$ cat config.mk
export PLATFORM = ihp-sg13g2
export DESIGN_NAME = rvj1_ifu_flat
export DESIGN_NICKNAME = d
export VERILOG_FILES = /design/src/rtl/rvj1_ifu_if.sv /design/src/rtl/rvj1_ifu.sv /design/src/flat_wrapper.sv
export SDC_FILE = /design/constraint.sdc
export NUM_CORES = 1
export LEC_CHECK = 0
export BUFFER_PORTS_ARGS = -buffer_cell sg13g2_buf_2
export CORE_ASPECT_RATIO = 0.7
export CORE_MARGIN = 25
export CORE_UTILIZATION = 34
export CTS_CLUSTER_SIZE = 4
export DETAILED_ROUTE_END_ITERATION = 16
export MAX_ROUTING_LAYER = Metal4
export PLACE_DENSITY = 0.53
export SETUP_SLACK_MARGIN = 0.4
export SLEW_MARGIN = 20
export SYNTH_ARGS = -nofsm -noshare
export SYNTH_HDL_FRONTEND = slang
export SYNTH_SLANG_ARGS = --single-unit
$ cat constraint.sdc
create_clock -name clk_i -period 1.25 [get_ports clk_i]
set_clock_uncertainty 0.1 [all_clocks]
set_input_delay 0.1875 -clock clk_i [delete_from_list [all_inputs] [get_ports clk_i]]
set_output_delay 0.1875 -clock clk_i [all_outputs]
set_load 0.01 [all_outputs]
$ cat src/rtl/rvj1_ifu_if.sv
// -----------------------------------------------------------------------------
// rvj1_ifu_if -- instruction memory bus between the fetch unit and imem.
//
// Signals (named from the fetch unit's point of view):
//   imem_req_o     fetch unit -> imem  request valid
//   imem_addr_o    fetch unit -> imem  word address, bits [1:0] always zero
//   imem_gnt_i     imem -> fetch unit  request accepted this cycle
//   imem_rvalid_i  imem -> fetch unit  read data valid, in request order
//   imem_rdata_i   imem -> fetch unit  read data
//
// Modports: master = fetch unit, slave = instruction memory.
// -----------------------------------------------------------------------------
interface rvj1_ifu_if #(
  parameter int unsigned XLEN = 32
);
  logic            imem_req_o;
  logic [XLEN-1:0] imem_addr_o;
  logic            imem_gnt_i;
  logic            imem_rvalid_i;
  logic [XLEN-1:0] imem_rdata_i;

  modport master (
    output imem_req_o,
    output imem_addr_o,
    input  imem_gnt_i,
    input  imem_rvalid_i,
    input  imem_rdata_i
  );

  modport slave (
    input  imem_req_o,
    input  imem_addr_o,
    output imem_gnt_i,
    output imem_rvalid_i,
    output imem_rdata_i
  );
endinterface

$ cat src/rtl/rvj1_ifu.sv
// -----------------------------------------------------------------------------
// rvj1_ifu -- instruction fetch unit.
//
// Issues sequential word fetches to the instruction memory, buffers the
// in-order responses in a small FIFO of {addr, data} pairs and presents the
// head to decode. A jump flushes the buffer, redirects fetch and drops the
// responses of requests that were already in flight.
//
// Ports:
//   clk_i          core clock, rising edge
//   rstn_i         synchronous active-low reset
//   stall_i        decode stall; holds the presented instruction
//   jmp_i          one-cycle redirect strobe
//   jmp_addr_i     redirect target (bits [1:0] ignored)
//   imem           instruction memory bus (master side)
//   instr_o        instruction presented to decode
//   instr_addr_o   address of instr_o
//   instr_valid_o  instr_o / instr_addr_o valid
// -----------------------------------------------------------------------------
module rvj1_ifu #(
  parameter int unsigned     XLEN       = 32,
  parameter logic [XLEN-1:0] BOOT_ADDR  = 32'h8000_0000,
  parameter int unsigned     FIFO_DEPTH = 2
) (
  input  logic            clk_i,
  input  logic            rstn_i,
  input  logic            stall_i,
  input  logic            jmp_i,
  input  logic [XLEN-1:0] jmp_addr_i,
  rvj1_ifu_if.master      imem,
  output logic [XLEN-1:0] instr_o,
  output logic [XLEN-1:0] instr_addr_o,
  output logic            instr_valid_o
);

  localparam int unsigned CW = $clog2(FIFO_DEPTH + 1);
  localparam int unsigned OW = CW + 1;
  localparam int unsigned PW = (FIFO_DEPTH > 1) ? $clog2(FIFO_DEPTH) : 1;

  logic [XLEN-1:0] fetch_pc;
  logic [CW-1:0]   outstanding_cnt;
  logic [CW-1:0]   discard_cnt;
  logic [CW-1:0]   fifo_cnt;

  // In-flight request addresses, oldest at pend_rd. Its occupancy always
  // equals outstanding_cnt, so it needs no counter of its own.
  logic [XLEN-1:0] pend_addr [FIFO_DEPTH];
  logic [PW-1:0]   pend_rd, pend_wr;

  // Instruction buffer.
  logic [XLEN-1:0] fifo_addr [FIFO_DEPTH];
  logic [XLEN-1:0] fifo_data [FIFO_DEPTH];
  logic [PW-1:0]   fifo_rd, fifo_wr;

  logic          fifo_empty;
  logic          pop;
  logic          grant;
  logic          resp;
  logic          push;
  logic [OW-1:0] occupancy;

  function automatic logic [PW-1:0] ptr_inc(input logic [PW-1:0] p);
    return (p == PW'(FIFO_DEPTH - 1)) ? '0 : p + PW'(1);
  endfunction

  // NOTE: every signal driven here gets a value on every path, so no latch
  // is inferred.
  always_comb begin
    fifo_empty    = (fifo_cnt == '0);
    instr_valid_o = rstn_i && !fifo_empty && !jmp_i;
    pop           = instr_valid_o && !stall_i;
    instr_o       = (rstn_i && !fifo_empty) ? fifo_data[fifo_rd] : '0;
    instr_addr_o  = (rstn_i && !fifo_empty) ? fifo_addr[fifo_rd] : '0;

    // Every in-flight fetch owns a buffer slot, which makes overflow
    // impossible and keeps the request stable until granted.
    occupancy        = {1'b0, outstanding_cnt} + {1'b0, fifo_cnt} - OW'(pop);
    imem.imem_req_o  = rstn_i && !jmp_i && (occupancy < OW'(FIFO_DEPTH));
    imem.imem_addr_o = {fetch_pc[XLEN-1:2], 2'b00};

    grant = imem.imem_req_o && imem.imem_gnt_i;
    // A response with nothing outstanding is a leftover from before reset.
    resp  = imem.imem_rvalid_i && (outstanding_cnt != '0);
    push  = rstn_i && resp && !jmp_i && (discard_cnt == '0);
  end

  // NOTE: state registers use non-blocking assignments so every flop samples
  // the pre-edge value of the others.
  always_ff @(posedge clk_i) begin
    if (!rstn_i) begin
      fetch_pc        <= BOOT_ADDR;
      outstanding_cnt <= '0;
      discard_cnt     <= '0;
      fifo_cnt        <= '0;
      pend_rd         <= '0;
      pend_wr         <= '0;
      fifo_rd         <= '0;
      fifo_wr         <= '0;
    end else begin
      if (grant) pend_wr <= ptr_inc(pend_wr);
      if (resp)  pend_rd <= ptr_inc(pend_rd);

      case ({grant, resp})
        2'b10:   outstanding_cnt <= outstanding_cnt + CW'(1);
        2'b01:   outstanding_cnt <= outstanding_cnt - CW'(1);
        default: outstanding_cnt <= outstanding_cnt;
      endcase

      if (jmp_i) begin
        // No grant is possible this cycle; a response arriving now is stale
        // and is dropped along with everything still in flight.
        fetch_pc    <= {jmp_addr_i[XLEN-1:2], 2'b00};
        discard_cnt <= outstanding_cnt - CW'(resp);
        fifo_cnt    <= '0;
        fifo_rd     <= '0;
        fifo_wr     <= '0;
      end else begin
        if (grant) fetch_pc <= fetch_pc + XLEN'(4);
        if (resp && (discard_cnt != '0)) discard_cnt <= discard_cnt - CW'(1);
        if (push) fifo_wr <= ptr_inc(fifo_wr);
        if (pop)  fifo_rd <= ptr_inc(fifo_rd);
        case ({push, pop})
          2'b10:   fifo_cnt <= fifo_cnt + CW'(1);
          2'b01:   fifo_cnt <= fifo_cnt - CW'(1);
          default: fifo_cnt <= fifo_cnt;
        endcase
      end
    end
  end

  // NOTE: storage arrays carry no reset; the counters and pointers define
  // which entries are meaningful, and empty-buffer outputs are forced to 0.
  always_ff @(posedge clk_i) begin
    if (grant) pend_addr[pend_wr] <= imem.imem_addr_o;
    if (push) begin
      fifo_addr[fifo_wr] <= pend_addr[pend_rd];
      fifo_data[fifo_wr] <= imem.imem_rdata_i;
    end
  end

  a_fifo_no_overflow: assert property (@(posedge clk_i) disable iff (!rstn_i)
    !(push && !pop && (fifo_cnt == CW'(FIFO_DEPTH))));

  a_outstanding_bound: assert property (@(posedge clk_i) disable iff (!rstn_i)
    !(grant && !resp && (outstanding_cnt == CW'(FIFO_DEPTH))));

endmodule

$ cat src/flat_wrapper.sv
// flat-port wrapper written by rule: the top's interface ports become plain ports
module rvj1_ifu_flat 
#(
  parameter int unsigned     XLEN       = 32,
  parameter logic [XLEN-1:0] BOOT_ADDR  = 32'h8000_0000,
  parameter int unsigned     FIFO_DEPTH = 2
)
  (clk_i, rstn_i, stall_i, jmp_i, jmp_addr_i, instr_o, instr_addr_o, instr_valid_o, imem_imem_req_o, imem_imem_addr_o, imem_imem_gnt_i, imem_imem_rvalid_i, imem_imem_rdata_i);
  rvj1_ifu_if #(.XLEN(XLEN)) imem_i ();
  input  logic clk_i;
  input  logic rstn_i;
  input  logic stall_i;
  input  logic jmp_i;
  input  logic [XLEN-1:0] jmp_addr_i;
  output logic [XLEN-1:0] instr_o;
  output logic [XLEN-1:0] instr_addr_o;
  output logic instr_valid_o;
  output wire logic [$bits(imem_i.imem_req_o)-1:0] imem_imem_req_o;
  output wire logic [$bits(imem_i.imem_addr_o)-1:0] imem_imem_addr_o;
  input wire logic [$bits(imem_i.imem_gnt_i)-1:0] imem_imem_gnt_i;
  input wire logic [$bits(imem_i.imem_rvalid_i)-1:0] imem_imem_rvalid_i;
  input wire logic [$bits(imem_i.imem_rdata_i)-1:0] imem_imem_rdata_i;
  assign imem_imem_req_o = imem_i.imem_req_o;
  assign imem_imem_addr_o = imem_i.imem_addr_o;
  assign imem_i.imem_gnt_i = imem_imem_gnt_i;
  assign imem_i.imem_rvalid_i = imem_imem_rvalid_i;
  assign imem_i.imem_rdata_i = imem_imem_rdata_i;
  rvj1_ifu #(.XLEN(XLEN), .BOOT_ADDR(BOOT_ADDR), .FIFO_DEPTH(FIFO_DEPTH)) u_core (.clk_i(clk_i), .rstn_i(rstn_i), .stall_i(stall_i), .jmp_i(jmp_i), .jmp_addr_i(jmp_addr_i), .imem(imem_i), .instr_o(instr_o), .instr_addr_o(instr_addr_o), .instr_valid_o(instr_valid_o));
endmodule
# Word-level counts from Yosys, hierarchy flattened
# Memories as Yosys holds them, arrays and structs flattened. A register that Yosys moved wholly into a read port is not among the register bits.
# Index checks and enable logic that the tools add are counted.
# op_classes
bitwise,1
eq_ne,4
n_lt_le_gt_ge,1
n_reduce_logical,23
addsub,13
mux,22
# ops
op,count
32-bit 2-to-1 mux,4
32-bit by 3-bit adder with 32-bit output (second input constant),1
1-bit 2-to-1 mux,14
2-bit nonzero test,6
1-bit logical AND,11
2-bit one-hot mux with 2 select lines,2
2-bit by 1-bit subtractor with 2-bit output (second input constant),3
1-bit adder (second input constant),4
2-bit by 1-bit adder with 2-bit output (second input constant),2
2-bit by 1-bit equality test with 1-bit output (second input constant),2
2-bit equality test (second input constant),2
2-bit zero test,2
2-bit 2-to-1 mux,2
2-bit by 2-bit adder with 3-bit output,1
1-bit zero test,3
3-bit by 2-bit < comparator with 1-bit output (second input constant),1
3-bit by 1-bit subtractor with 3-bit output,1
2-bit OR reduction,1
2-bit by 1-bit subtractor with 2-bit output,1
1-bit NOT,1
# totals
ff_bits,42
in_bits,70
ram_bits,188
out_inout_bits,98
memories,3
# memory_table
memory,words,word_bits,read_ports,rd_clocked_by_memory_dff,wr,line,rtl
u_core.fifo_addr,2,32,1,1,1,rvj1_ifu.sv:51,logic [XLEN-1:0] fifo_addr [FIFO_DEPTH];
u_core.fifo_data,2,32,1,1,1,rvj1_ifu.sv:52,logic [XLEN-1:0] fifo_data [FIFO_DEPTH];
u_core.pend_addr,2,30,1,1,1,rvj1_ifu.sv:47,logic [XLEN-1:0] pend_addr [FIFO_DEPTH];

# Longest topological paths before layout
# Gate-level depths: netlist of run 1.
# logic_depth
ltp_word,11
depth_mapped,10

# Worst setup path after synthesis of run 1
# No wires, ideal clock.
# synth_path
path_type,register -> register
start,register u_core.fetch_pc[11]
end,register u_core.fetch_pc[30]
path_slack_ns,-0.097
t_arrival_ns,1.120
path_stages_with_launch,9
synth_period_minus_slack_ns,1.347
path_cell_list,dfrbpq_1 > buf_8 > and4_1 > buf_2 > nand4_1 > buf_2 > or4_1 > mux2_1 > a21oi_2
# synth_between
elab_chain_len,3
# synth_rtl
element,line,rtl
"start, declared",rvj1_ifu.sv:40,logic [XLEN-1:0] fetch_pc;
"start signal, assigned",rvj1_ifu.sv:112,"fetch_pc <= {jmp_addr_i[XLEN-1:2], 2'b00};"
"start signal, assigned",rvj1_ifu.sv:118,if (grant) fetch_pc <= fetch_pc + XLEN'(4);
32-bit by 3-bit adder with 32-bit output,rvj1_ifu.sv:118,
32-bit 2-to-1 mux,rvj1_ifu.sv:118,
32-bit 2-to-1 mux,rvj1_ifu.sv:109,if (jmp_i) begin
# Every way passes these cells. The select of a mux whose other input is x is not followed.
# A chain may end at the register's enable or synchronous reset.

# Final worst setup path of run 1
# layout_path
start,register u_core.fifo_cnt[0]
end,output instr_addr_o[12]
# layout_between
elab_chain_len,4
# layout_rtl
element,line,rtl
"start, declared",rvj1_ifu.sv:43,logic [CW-1:0] fifo_cnt;
"start signal, assigned",rvj1_ifu.sv:123,2'b10: fifo_cnt <= fifo_cnt + CW'(1);
"start signal, assigned",rvj1_ifu.sv:124,2'b01: fifo_cnt <= fifo_cnt - CW'(1);
"start signal, assigned",rvj1_ifu.sv:125,default: fifo_cnt <= fifo_cnt;
2-bit zero test,rvj1_ifu.sv:69,fifo_empty = (fifo_cnt == '0);
1-bit zero test,rvj1_ifu.sv:73,instr_addr_o = (rstn_i && !fifo_empty) ? fifo_addr[fifo_rd] : '0;
1-bit logical AND,rvj1_ifu.sv:73,
32-bit 2-to-1 mux,rvj1_ifu.sv:73,
"end, declared",flat_wrapper.sv:16,output logic [XLEN-1:0] instr_addr_o;
# Every way passes these cells.

==> flow_metrics.py, run 1 <==
metrics = {
    "finish": {
        "area_growth_pct": 62.09,
        "final_common_cell": "tiehi",
        "nets": 1889,
        "layout_common_cells": "226 x tiehi, 193 x dfrbpq_1, 166 x buf_2, 136 x buf_1, 129 x mux2_1",
        "fillers": 3134,
        "num_antenna_cells": 0,
        "fin_cells": 1835,
        "drive_above_1_share_pct": 34.22,
    },
    "cts": {
        "numClockSinks": 226,
        "clk_latency_ns": 0.31,
        "tritoncts": "built",
        "cts.path.max_buffers": 3,
        "htreeDepth": 4,
        "clock-root-buffer": "buf_16",
        "numCtsBuffers": 74,
        "clk_pin_slew_ns": 0.02,
    },
    "worst_setup_path": {
        "endpoint_kind": "primary output",
        "cp.arrival_ns": 1.15,
        "crit_chain": "buf_8 > o21ai_1 > buf_8 > buf_16 > buf_16 > a21oi_2 > buf_2",
        "cp-start-kind": "register",
        "crit_family": "buffers and inverters",
        "r2r-start": "u_core.fetch_pc[11]",
        "worst_ep_required_time_ns": 0.96,
        "crit_buf_inv": 5,
        "worstSetupPathType": "register to primary output",
        "crit_path_start": "u_core.fifo_cnt[0]",
        "slowest_delay_ns": 0.18,
        "crit_slowest_cell": "dfrbpq_2",
        "path_max_fanout": 6,
    },
    "yosys": {
        "yosys.area.top_type": "dfrbpq_1",
        "synth_top_area_share_pct": 53.72,
        "synth_cell_types": 39,
        "netlist_area_um2": 20610,
        "synth_flop_cell": "dfrbpq_1",
        "ys_seq_elements": 226,
        "seq_area_frac_synth_pct": 53.72,
        "yosysWarnings": 1,
        "synth_area_leaders": "dfrbpq_1 54%, mux2_1 11%, a21oi_1 6.8%",
        "syn_inst": 1096,
        "syn_avg_cell_area_um2": 18.81,
    },
    "drt": {
        "drt-initial-drc-count": 412,
        "route.detailed.drc": 0,
        "dr.pass1.iters": 4,
        "routed_via_density": 5.118,
        "via_count": 9391,
        "wire_per_inst_um": 26.06,
        "routed_wl_um": 47810,
        "routed-wl-metal4_um": 601,
        "antenna_left": 0,
        "drt-metal2-wl_um": 25520,
        "dr_wl_metal3_um": 21690,
    },
    "grt": {
        "grt_max_degree": 17,
        "gr-usage-all-layers_pct": 9.809,
        "overflow": 0,
        "grt_pass1_wl_um": 72290,
        "grt_pass1_vias": 10220,
        "antenna_found_initial": 0,
    },
    "pwr": {
        "p_per_area_nw_per_um2": 772.8,
        "total_leakage_power_nw": 2002,
        "power.total_mw": 25.82,
        "vdd_drop_max_v": 0.01171,
    },
    "timing": {
        "fin_crit_sh_pct": 114.9,
        "finalHoldViolCount": 0,
        "rsz0062_at_grt": "yes",
        "drv_fanout": 1,
        "fin_crit_ns": 1.436,
        "slew_headroom_pct": 91.13,
        "timing.final.ws_setup_ns": -0.1863,
        "tightestPinTransition_ns": 0.2224,
        "setup-violations-final": 237,
        "slew_viol_final": 0,
        "fmax_mhz": 696.2,
    },
    "run": {
        "max-cap-violations": 0,
    },
    "hold_path": {
        "hp-start": "jmp_addr_i[21]",
        "hp-class": "input pin to register",
    },
    "floorplanning": {
        "die_y_um": 256,
        "die_w_um": 344.3,
        "io_pins": 168,
        "nWellTaps": 0,
        "rows": 54,
        "die-area_um2": 88140,
        "start_util_pct": 34.37,
        "core_area_um2": 59960,
    },
    "placement": {
        "placedCellCount": 1601,
        "hpwl_um": 35440,
        "io_buffers": 161,
        "globalplace.congestion": 0.6364,
    },
    "status": {
        "outcome": "complete, but fails checks",
        "violations": "max-fanout violations, negative setup slack",
    },
}
==> what timing repair did <==
action / 4_1_cts / 5_1_grt
gates resized for setup: 256 / 40
pin swaps: 47 / 31
setup endpoints to repair: 317 / 318
setup buffers: 71 / 17
hold endpoints to repair: 86 / 0
hold buffers: 54 / 0
==> power by group <==
| group | internal, mW | switching, mW | total (mW) |
|---|---|---|---|
| logic | 1.07 | 0.818 | 1.89 |
| clock network | 9.46 | 3.26 | 12.7 |
| registers | 10.9 | 0.304 | 11.2 |
| total | 21.4 | 4.38 | 25.8 |
==> per-stage QoR <==
step	TNS (ns)	area, µm²	util (%)	setup slack (ns)	hold slack (ns)
global route	-44.49	33410	55.72	-0.3040	0.006755
floorplan	-4.137	23610	-	-0.06310	0.1634
global placement	-20.91	25640	42.77	-0.1397	0.1706
finish	-20.38	33410	55.72	-0.1863	0.03521
detailed placement	-23.09	25640	42.77	-0.1664	0.1749
CTS	-32.18	33000	55.04	-0.2719	0.002015
==> state kept, by name, summed over array words and instances (netlist names), named ones only <==
signal / cells
u_core.fifo_addr: 60
u_core.pend_addr: 60
u_core.discard_cnt: 2
u_core.pend_rd: 1
u_core.fifo_wr: 1
u_core.pend_wr: 1
u_core.fifo_cnt: 2
u_core.outstanding_cnt: 2
u_core.fetch_pc: 30
u_core.fifo_rd: 1
u_core.fifo_data: 64
==> worst min-delay path, stage by stage <==
cell and delay (ns):
buf_2 0.06, a21oi_1 0.08, a221oi_1 0.07
==> Yosys cell counts (10+ instances only) <==
master	n
nand2b_1	69
buf_4	16
a21oi_1	155
nand4_1	10
buf_8	24
buf_2	13
nand3_1	17
nor3_1	16
dfrbpq_1	226
inv_1	14
o21ai_1	62
nand2_1	116
nor2_1	57
nor2b_1	34
buf_1	49
mux2_1	129
xnor2_1	15
==> worst paths after layout <==
kind	to	slack, ns	cells past startpoint
setup reg to reg	u_core.fetch_pc[30]	-0.16	6
hold / removal	u_core.fetch_pc[21]	0.04	3
setup / recovery	instr_addr_o[12]	-0.19	7
hold reg to reg	u_core.fifo_addr[1][22]	0.18	2
==> layer usage <==
metal / track usage [%] / share of wire (%)
Metal2: 16.70 / 53
Metal3: 12.03 / 45
Metal4: 0.1257 / 1.3
Metal5: - / 0
==> cell families after synthesis <==
logic type	count (synthesis)	share of synthesized area [%]
XOR/XNOR	17	1.197
other	2	0.07042
AND/OR/NAND/NOR	366	15.41
flip-flops	226	53.72
buffers and inverters	122	7.676
multiplexers	129	11.36
AO/OA/AOI/OAI	234	10.57
==> final cells by class <==
class / instances / area [µm²] / share of cell area (%)
flip-flops and latches: 226 / 11130 / 33.32
tie cells: 230 / 1669 / 4.996
multi-input cells: 746 / 8700 / 26.04
repair buffers: 526 / 8063 / 24.14
inverters: 15 / 90.72 / 0.2715
clock inverters: 1 / 7.258 / 0.02172
clock buffers: 91 / 3747 / 11.21
Power figures use the tool's default switching activity.
==> inputs of run 2 (changes only) <==
- GPL_TIMING_DRIVEN: default -> 0
==> run 2 against run 1 <==
Net effect: the run still ends with max-fanout violations, negative setup slack unresolved; power rose by 0.42%; combinational power rose by 7%; via count increased by 0.20%; first-iteration DRC count is 19% lower; wire length grew 12%.
==> flow_metrics.py, run 2 (synthesis gave the netlist of run 1 again) <==
metrics = {
    "worst_setup_path": {
        "worstSetupPathType": "register to register",
        "cp.arrival_ns": 1.74,
        "reg2regPathDepth": 14,
        "crit_slowest_cell": "dfrbpq_1",
        "r2r_slack_ns": -0.40,
        "r2r_end": "u_core.pend_addr[1][20]",
        "path_max_fanout": 8,
        "endpoint_kind": "register",
        "r2r-start": "u_core.fifo_cnt[0]",
        "crit_buf_inv": 9,
        "slowest_delay_ns": 0.19,
        "crit_family": "buffers and inverters",
        "worst_ep_required_time_ns": 1.33,
        "cp-start-kind": "register",
        "crit_chain": "buf_8 > buf_16 > o21ai_1 > buf_1 > nand2_2 > buf_8 > buf_16 > nor2_2 > buf_8 > buf_16 > nand2_2 > buf_8 > buf_16 > mux2_1",
    },
    "placement": {
        "dpl_cell_area_um2": 25590,
        "io_buffers": 158,
        "globalplace.congestion": 0.6452,
        "hpwl_um": 39090,
    },
    "timing": {
        "setup-violations-final": 281,
        "tightestPinTransition_ns": 0.2938,
        "fin_crit_ns": 1.653,
        "timing.final.ws_setup_ns": -0.4026,
        "slew_viol_final": 0,
        "holdWs_ns": 0.04284,
        "drv_fanout": 1,
        "slew_headroom_pct": 88.28,
        "finalHoldViolCount": 0,
        "rsz0062_at_grt": "yes",
        "fmax_mhz": 605.1,
        "setup_tns_ns": -85.51,
        "fin_crit_sh_pct": 132.2,
    },
    "floorplanning": {
        "start_util_pct": 34.37,
        "die_w_um": 344.3,
        "nWellTaps": 0,
        "core_area_um2": 59960,
        "rows": 54,
        "io_pins": 168,
        "die-area_um2": 88140,
        "die_y_um": 256,
    },
    "cts": {
        "numCtsBuffers": 74,
        "tritoncts": "built",
        "clk_pin_slew_ns": 0.02,
        "cts.path.max_buffers": 3,
        "clock-root-buffer": "buf_16",
        "htreeDepth": 4,
        "clk_latency_ns": 0.31,
        "numClockSinks": 226,
    },
    "pwr": {
        "total_leakage_power_nw": 1935,
        "seqPwrFrac_pct": 43.2,
        "pwr-share-comb_pct": 7.8,
        "swShare_pct": 17.21,
        "vdd_drop_max_v": 0.01994,
        "pwr-share-clk_pct": 48.9,
        "power.total_mw": 25.93,
        "p_per_area_nw_per_um2": 725.6,
        "p_switching_mw": 4.463,
        "p_int_mw": 21.46,
    },
    "grt": {
        "grt_pass1_vias": 10380,
        "grt_max_degree": 17,
        "grt_pass1_wl_um": 78400,
        "antenna_found_initial": 0,
        "overflow": 0,
        "gr-usage-all-layers_pct": 10.89,
    },
    "drt": {
        "route.detailed.drc": 0,
        "dr.pass1.iters": 4,
        "top_layer": "Metal4",
        "antenna_left": 0,
        "wire_per_inst_um": 29.64,
        "routed-wl-metal4_um": 557,
        "dr_wl_metal3_um": 25420,
        "drt-metal2-wl_um": 27790,
        "via_count": 9410,
        "drt-initial-drc-count": 335,
        "routed_wl_um": 53770,
        "routed_via_density": 5.187,
    },
    "status": {
        "outcome": "complete, but fails checks",
        "violations": "max-fanout violations, negative setup slack",
    },
    "finish": {
        "nets": 1873,
        "reg.largest.list": "u_core.fifo_data x64, u_core.fifo_addr x60, u_core.pend_addr x60",
        "final_core_utilization_pct": 59.60,
        "layout_common_cells": "226 x tiehi, 201 x dfrbpq_1, 187 x buf_16, 161 x buf_2, 129 x mux2_1",
        "num_antenna_cells": 0,
        "area_growth_pct": 73.37,
        "stdcell_area_um2": 35730,
        "max_flop_register": "u_core.fifo_data",
        "final_common_cell": "tiehi",
        "largest_reg_flops": 64,
        "drive_above_1_share_pct": 37.93,
    },
    "hold_path": {
        "holdPathEnd": "u_core.outstanding_cnt[1]",
        "holdPathStages": 4,
        "hp-start": "imem_imem_rvalid_i",
        "hp-class": "input pin to register",
    },
    "run": {
        "max-cap-violations": 0,
    },
}
-- run 2: layout make-up --
class	count	area, µm²
Fill cell	2964	24230
Sequential cell	226	11120
Multi-Input combinational cell	746	8909
Timing Repair Buffer	403	7702
Clock buffer	86	3710
Buffer	107	2529
Tie cell	230	1669
Inverter	15	90.72
Clock inverter	1	7.258
-- run 2: worst max path at each step --
stage | start | to | slack, ns | depth (start not counted)
after floorplan | u_core.fetch_pc[8] | u_core.fetch_pc[23] | -0.06 | 8
final | u_core.fifo_cnt[0] | u_core.pend_addr[1][20] | -0.40 | 14
after global routing | u_core.outstanding_cnt[1] | u_core.fifo_addr[1][4] | -0.47 | 12
after detailed placement | u_core.outstanding_cnt[1] | u_core.fifo_data[1][30] | -1.44 | 11
after CTS | u_core.outstanding_cnt[1] | u_core.fifo_data[1][27] | -0.44 | 12
after global placement | imem_imem_rvalid_i | u_core.fifo_data[1][26] | -0.54 | 8
-- run 2: metrics by stage --
step / cells / setup WS [ns]
2_1_floorplan: 1324 / -0.06310
3_3_place_gp: 1482 / -0.5407
3_5_place_dp: 1557 / -1.439
4_1_cts: 1782 / -0.4397
5_1_grt: 1814 / -0.4677
6_report: 1814 / -0.4026
-- run 2: power groups by stage --
stage               logic, mW  clock network [mW]  registers (mW)
global route             2.21                13.2            11.3
CTS                      1.87                12.8            11.2
global placement         1.41                   0            11.2
detailed placement       1.46                   0            11.2
finish                   2.03                12.7            11.2
floorplan                1.06                   0            11.2
-- run 2: repair_timing --
item	CTS	global route
endpoints found under the setup margin	320	320
hold buffers	53	0
gates resized for setup	381	123
setup buffers	85	32
pin swaps	62	46
hold endpoints to repair	84	0
-- run 2: worst min-delay path, stage by stage --
cell and delay (ns):
buf_2 0.07, nand2_1 0.05, a22oi_1 0.07, nor2_1 0.04
-- run 2: metal layers --
| layer | vias up | track usage (%) |
|---|---|---|
| Metal1 | 5137 | - |
| Metal2 | 4194 | 17.60 |
| Metal3 | 79 | 14.11 |
| Metal4 | 0 | 0.1209 |
| Metal5 | - | - |
==> inputs of run 3 (changes only) <==
- CORE_UTILIZATION: 34 -> 52
- PLACE_DENSITY: 0.53 -> 0.76
==> run 3 against run 2 <==
Net effect: the flow still finishes with violations (max-fanout violations, negative setup slack); fmax shrank 12%; combinational power is 23% higher; wire length up 59%; critical endpoint is now u_core.pend_addr[0][3]; largest power group unchanged.
==> flow_metrics.py, run 3 (synthesis gave the netlist of run 1 again) <==
metrics = {
    "drt": {
        "route.detailed.drc": 0,
        "routed_wl_um": 85730,
        "antenna_left": 0,
        "via_count": 13110,
        "routed_via_density": 7.011,
        "wire_per_inst_um": 45.85,
        "drt-initial-drc-count": 1702,
        "dr.pass1.iters": 6,
    },
    "timing": {
        "tightestPinTransition_ns": 0.4365,
        "setup-violations-final": 284,
        "finalHoldViolCount": 0,
        "fmax_mhz": 535.0,
        "slew_viol_final": 0,
        "drv_fanout": 1,
        "fin_crit_ns": 1.869,
        "timing.final.ws_setup_ns": -0.6190,
        "holdWs_ns": 0.03801,
        "rsz0062_at_grt": "yes",
        "slew_headroom_pct": 82.59,
        "fin_crit_sh_pct": 149.5,
    },
    "finish": {
        "largest_reg_flops": 64,
        "max_flop_register": "u_core.fifo_data",
        "fillers": 591,
        "final_common_cell": "tiehi",
        "num_antenna_cells": 0,
        "drive_above_1_share_pct": 37.54,
        "nets": 1926,
        "area_growth_pct": 76.53,
        "final_core_utilization_pct": 94.41,
        "layout_common_cells": "226 x tiehi, 195 x dfrbpq_1, 184 x buf_16, 162 x buf_2, 129 x mux2_1",
        "ff_latch_area_um2": 11130,
        "reg.largest.list": "u_core.fifo_data x64, u_core.fifo_addr x60, u_core.pend_addr x60",
        "multi_input_area_um2": 8907,
        "fin_cells": 1870,
    },
    "hold_path": {
        "hp-class": "input pin to register",
        "holdPathStages": 4,
        "holdPathEnd": "u_core.discard_cnt[0]",
        "hp-start": "jmp_i",
    },
    "pwr": {
        "p_int_mw": 21.50,
        "seqPwrFrac_pct": 42.1,
        "vdd_drop_max_v": 0.02743,
        "p_switching_mw": 5.463,
        "pwr-share-clk_pct": 48.7,
        "total_leakage_power_nw": 697.9,
        "pwr-share-comb_pct": 9.2,
        "swShare_pct": 20.26,
        "p_per_area_nw_per_um2": 741.2,
    },
    "floorplanning": {
        "nWellTaps": 0,
        "die_w_um": 288.0,
        "core_area_um2": 38540,
        "rows": 43,
        "start_util_pct": 53.48,
        "die_y_um": 216.6,
        "io_pins": 168,
        "die-area_um2": 62360,
    },
    "grt": {
        "overflow": 0,
        "grt_pass1_wl_um": 101600,
        "antenna_found_initial": 0,
        "grt_pass1_vias": 11930,
        "grt_max_degree": 17,
        "gr-usage-all-layers_pct": 19.86,
    },
    "placement": {
        "hpwl_um": 36920,
        "placedCellCount": 1557,
        "dpl_worst_slack_ns": -1.354,
        "globalplace.congestion": 0.6177,
        "io_buffers": 158,
    },
    "worst_setup_path": {
        "crit_buf_inv": 9,
        "cp-start-kind": "register",
        "slowest_delay_ns": 0.19,
        "r2r_slack_ns": -0.62,
        "worstSetupPathType": "register to register",
        "path_max_fanout": 8,
        "path_common_cell": "buf_8",
        "crit_chain": "buf_8 > buf_8 > buf_16 > o21ai_1 > buf_1 > and2_1 > buf_8 > buf_16 > nand2_2 > nor2_2 > buf_8 > buf_8 > buf_16 > mux2_1",
        "r2r-start": "u_core.fifo_cnt[0]",
        "cp.arrival_ns": 2.03,
        "crit_slowest_cell": "dfrbpq_2",
        "crit_family": "buffers and inverters",
        "endpoint_kind": "register",
        "worst_ep_required_time_ns": 1.41,
        "r2r_end": "u_core.pend_addr[0][3]",
        "reg2regPathDepth": 14,
    },
    "cts": {
        "clk_latency_ns": 0.40,
        "clk_pin_slew_ns": 0.02,
        "numCtsBuffers": 74,
        "cts.path.max_buffers": 3,
        "tritoncts": "built",
        "clock-root-buffer": "buf_8",
        "numClockSinks": 226,
        "htreeDepth": 4,
    },
    "status": {
        "violations": "max-fanout violations, negative setup slack",
        "outcome": "complete, but fails checks",
    },
    "run": {
        "max-cap-violations": 0,
    },
}
==> run 3: cell count changes in the layout (fill, tap and decap cells not counted), moves of 6 or more <==
cell	delta
buf_1	+34
buf_8	+17
dlygate4sd3_1	+13
buf_4	-6
dfrbpq_1	-6
dfrbpq_2	+6
==> run 3: power groups by stage <==
stage	logic [mW]	registers [mW]	clock network, mW
detailed placement	1.44	11.3	0
CTS	1.96	11.2	12.6
global route	2.59	11.4	13.3
global placement	1.37	11.2	0
finish	2.49	11.4	13.1
floorplan	1.06	11.2	0
==> run 3: timing repair <==
action,CTS,global route
cloned,0,0
endpoints found under the setup margin,320,320
endpoints found under the hold margin,102,0
pin swaps,75,51
setup buffers,94,62
hold buffers,67,0
resized for setup,406,114
==> run 3: area by class of cell <==
type                       count  area share, %
buffer                       107          7.051
tie                          230          4.588
timing repair buffer         456          22.84
clock inverter                 1        0.01995
clock buffer                  89          10.20
sequential                   226          30.58
inverter                      15         0.2394
multi-input combinational    746          24.48
==> run 3: per-stage QoR <==
step	setup TNS [ns]	instance area [µm²]	power, mW
3_3_place_gp	-61.41	25050	12.59
3_5_place_dp	-243.03	25590	12.70
6_report	-130.99	36390	26.97
2_1_floorplan	-4.137	23610	12.22
5_1_grt	-140.98	36390	27.31
4_1_cts	-86.78	34900	25.80
==> run 3: routing by layer <==
layer | up-vias | routed length [µm] | global-route usage (%)
Metal1 | 5253 | - | -
Metal2 | 6532 | 41140 | 36.88
Metal3 | 1326 | 33110 | 20.89
Metal4 | 0 | 11490 | 1.588
Metal5 | - | 0 | -
==> run 3: worst reg2reg max path: stages, from the launching register on <==
cell and delay, ns:
dfrbpq_2 0.19, buf_8 0.08, buf_8 0.07, buf_16 0.07, o21ai_1 0.16, buf_1 0.12, and2_1 0.12, buf_8 0.09
buf_16 0.07, nand2_2 0.09, nor2_2 0.11, buf_8 0.11, buf_8 0.09, buf_16 0.08, mux2_1 0.18
==> run 3: worst max-delay path by stage <==
stage                              start                      end  cells past startpoint
6_report              u_core.fifo_cnt[0]   u_core.pend_addr[0][3]                     14
5_1_grt               u_core.fifo_cnt[0]   u_core.pend_addr[0][2]                     14
4_1_cts        u_core.outstanding_cnt[1]  u_core.fifo_data[1][27]                     12
3_5_place_dp   u_core.outstanding_cnt[1]  u_core.fifo_data[0][17]                     11
3_3_place_gp          imem_imem_rvalid_i  u_core.fifo_data[1][23]                      8
2_1_floorplan         u_core.fetch_pc[8]      u_core.fetch_pc[23]                      8
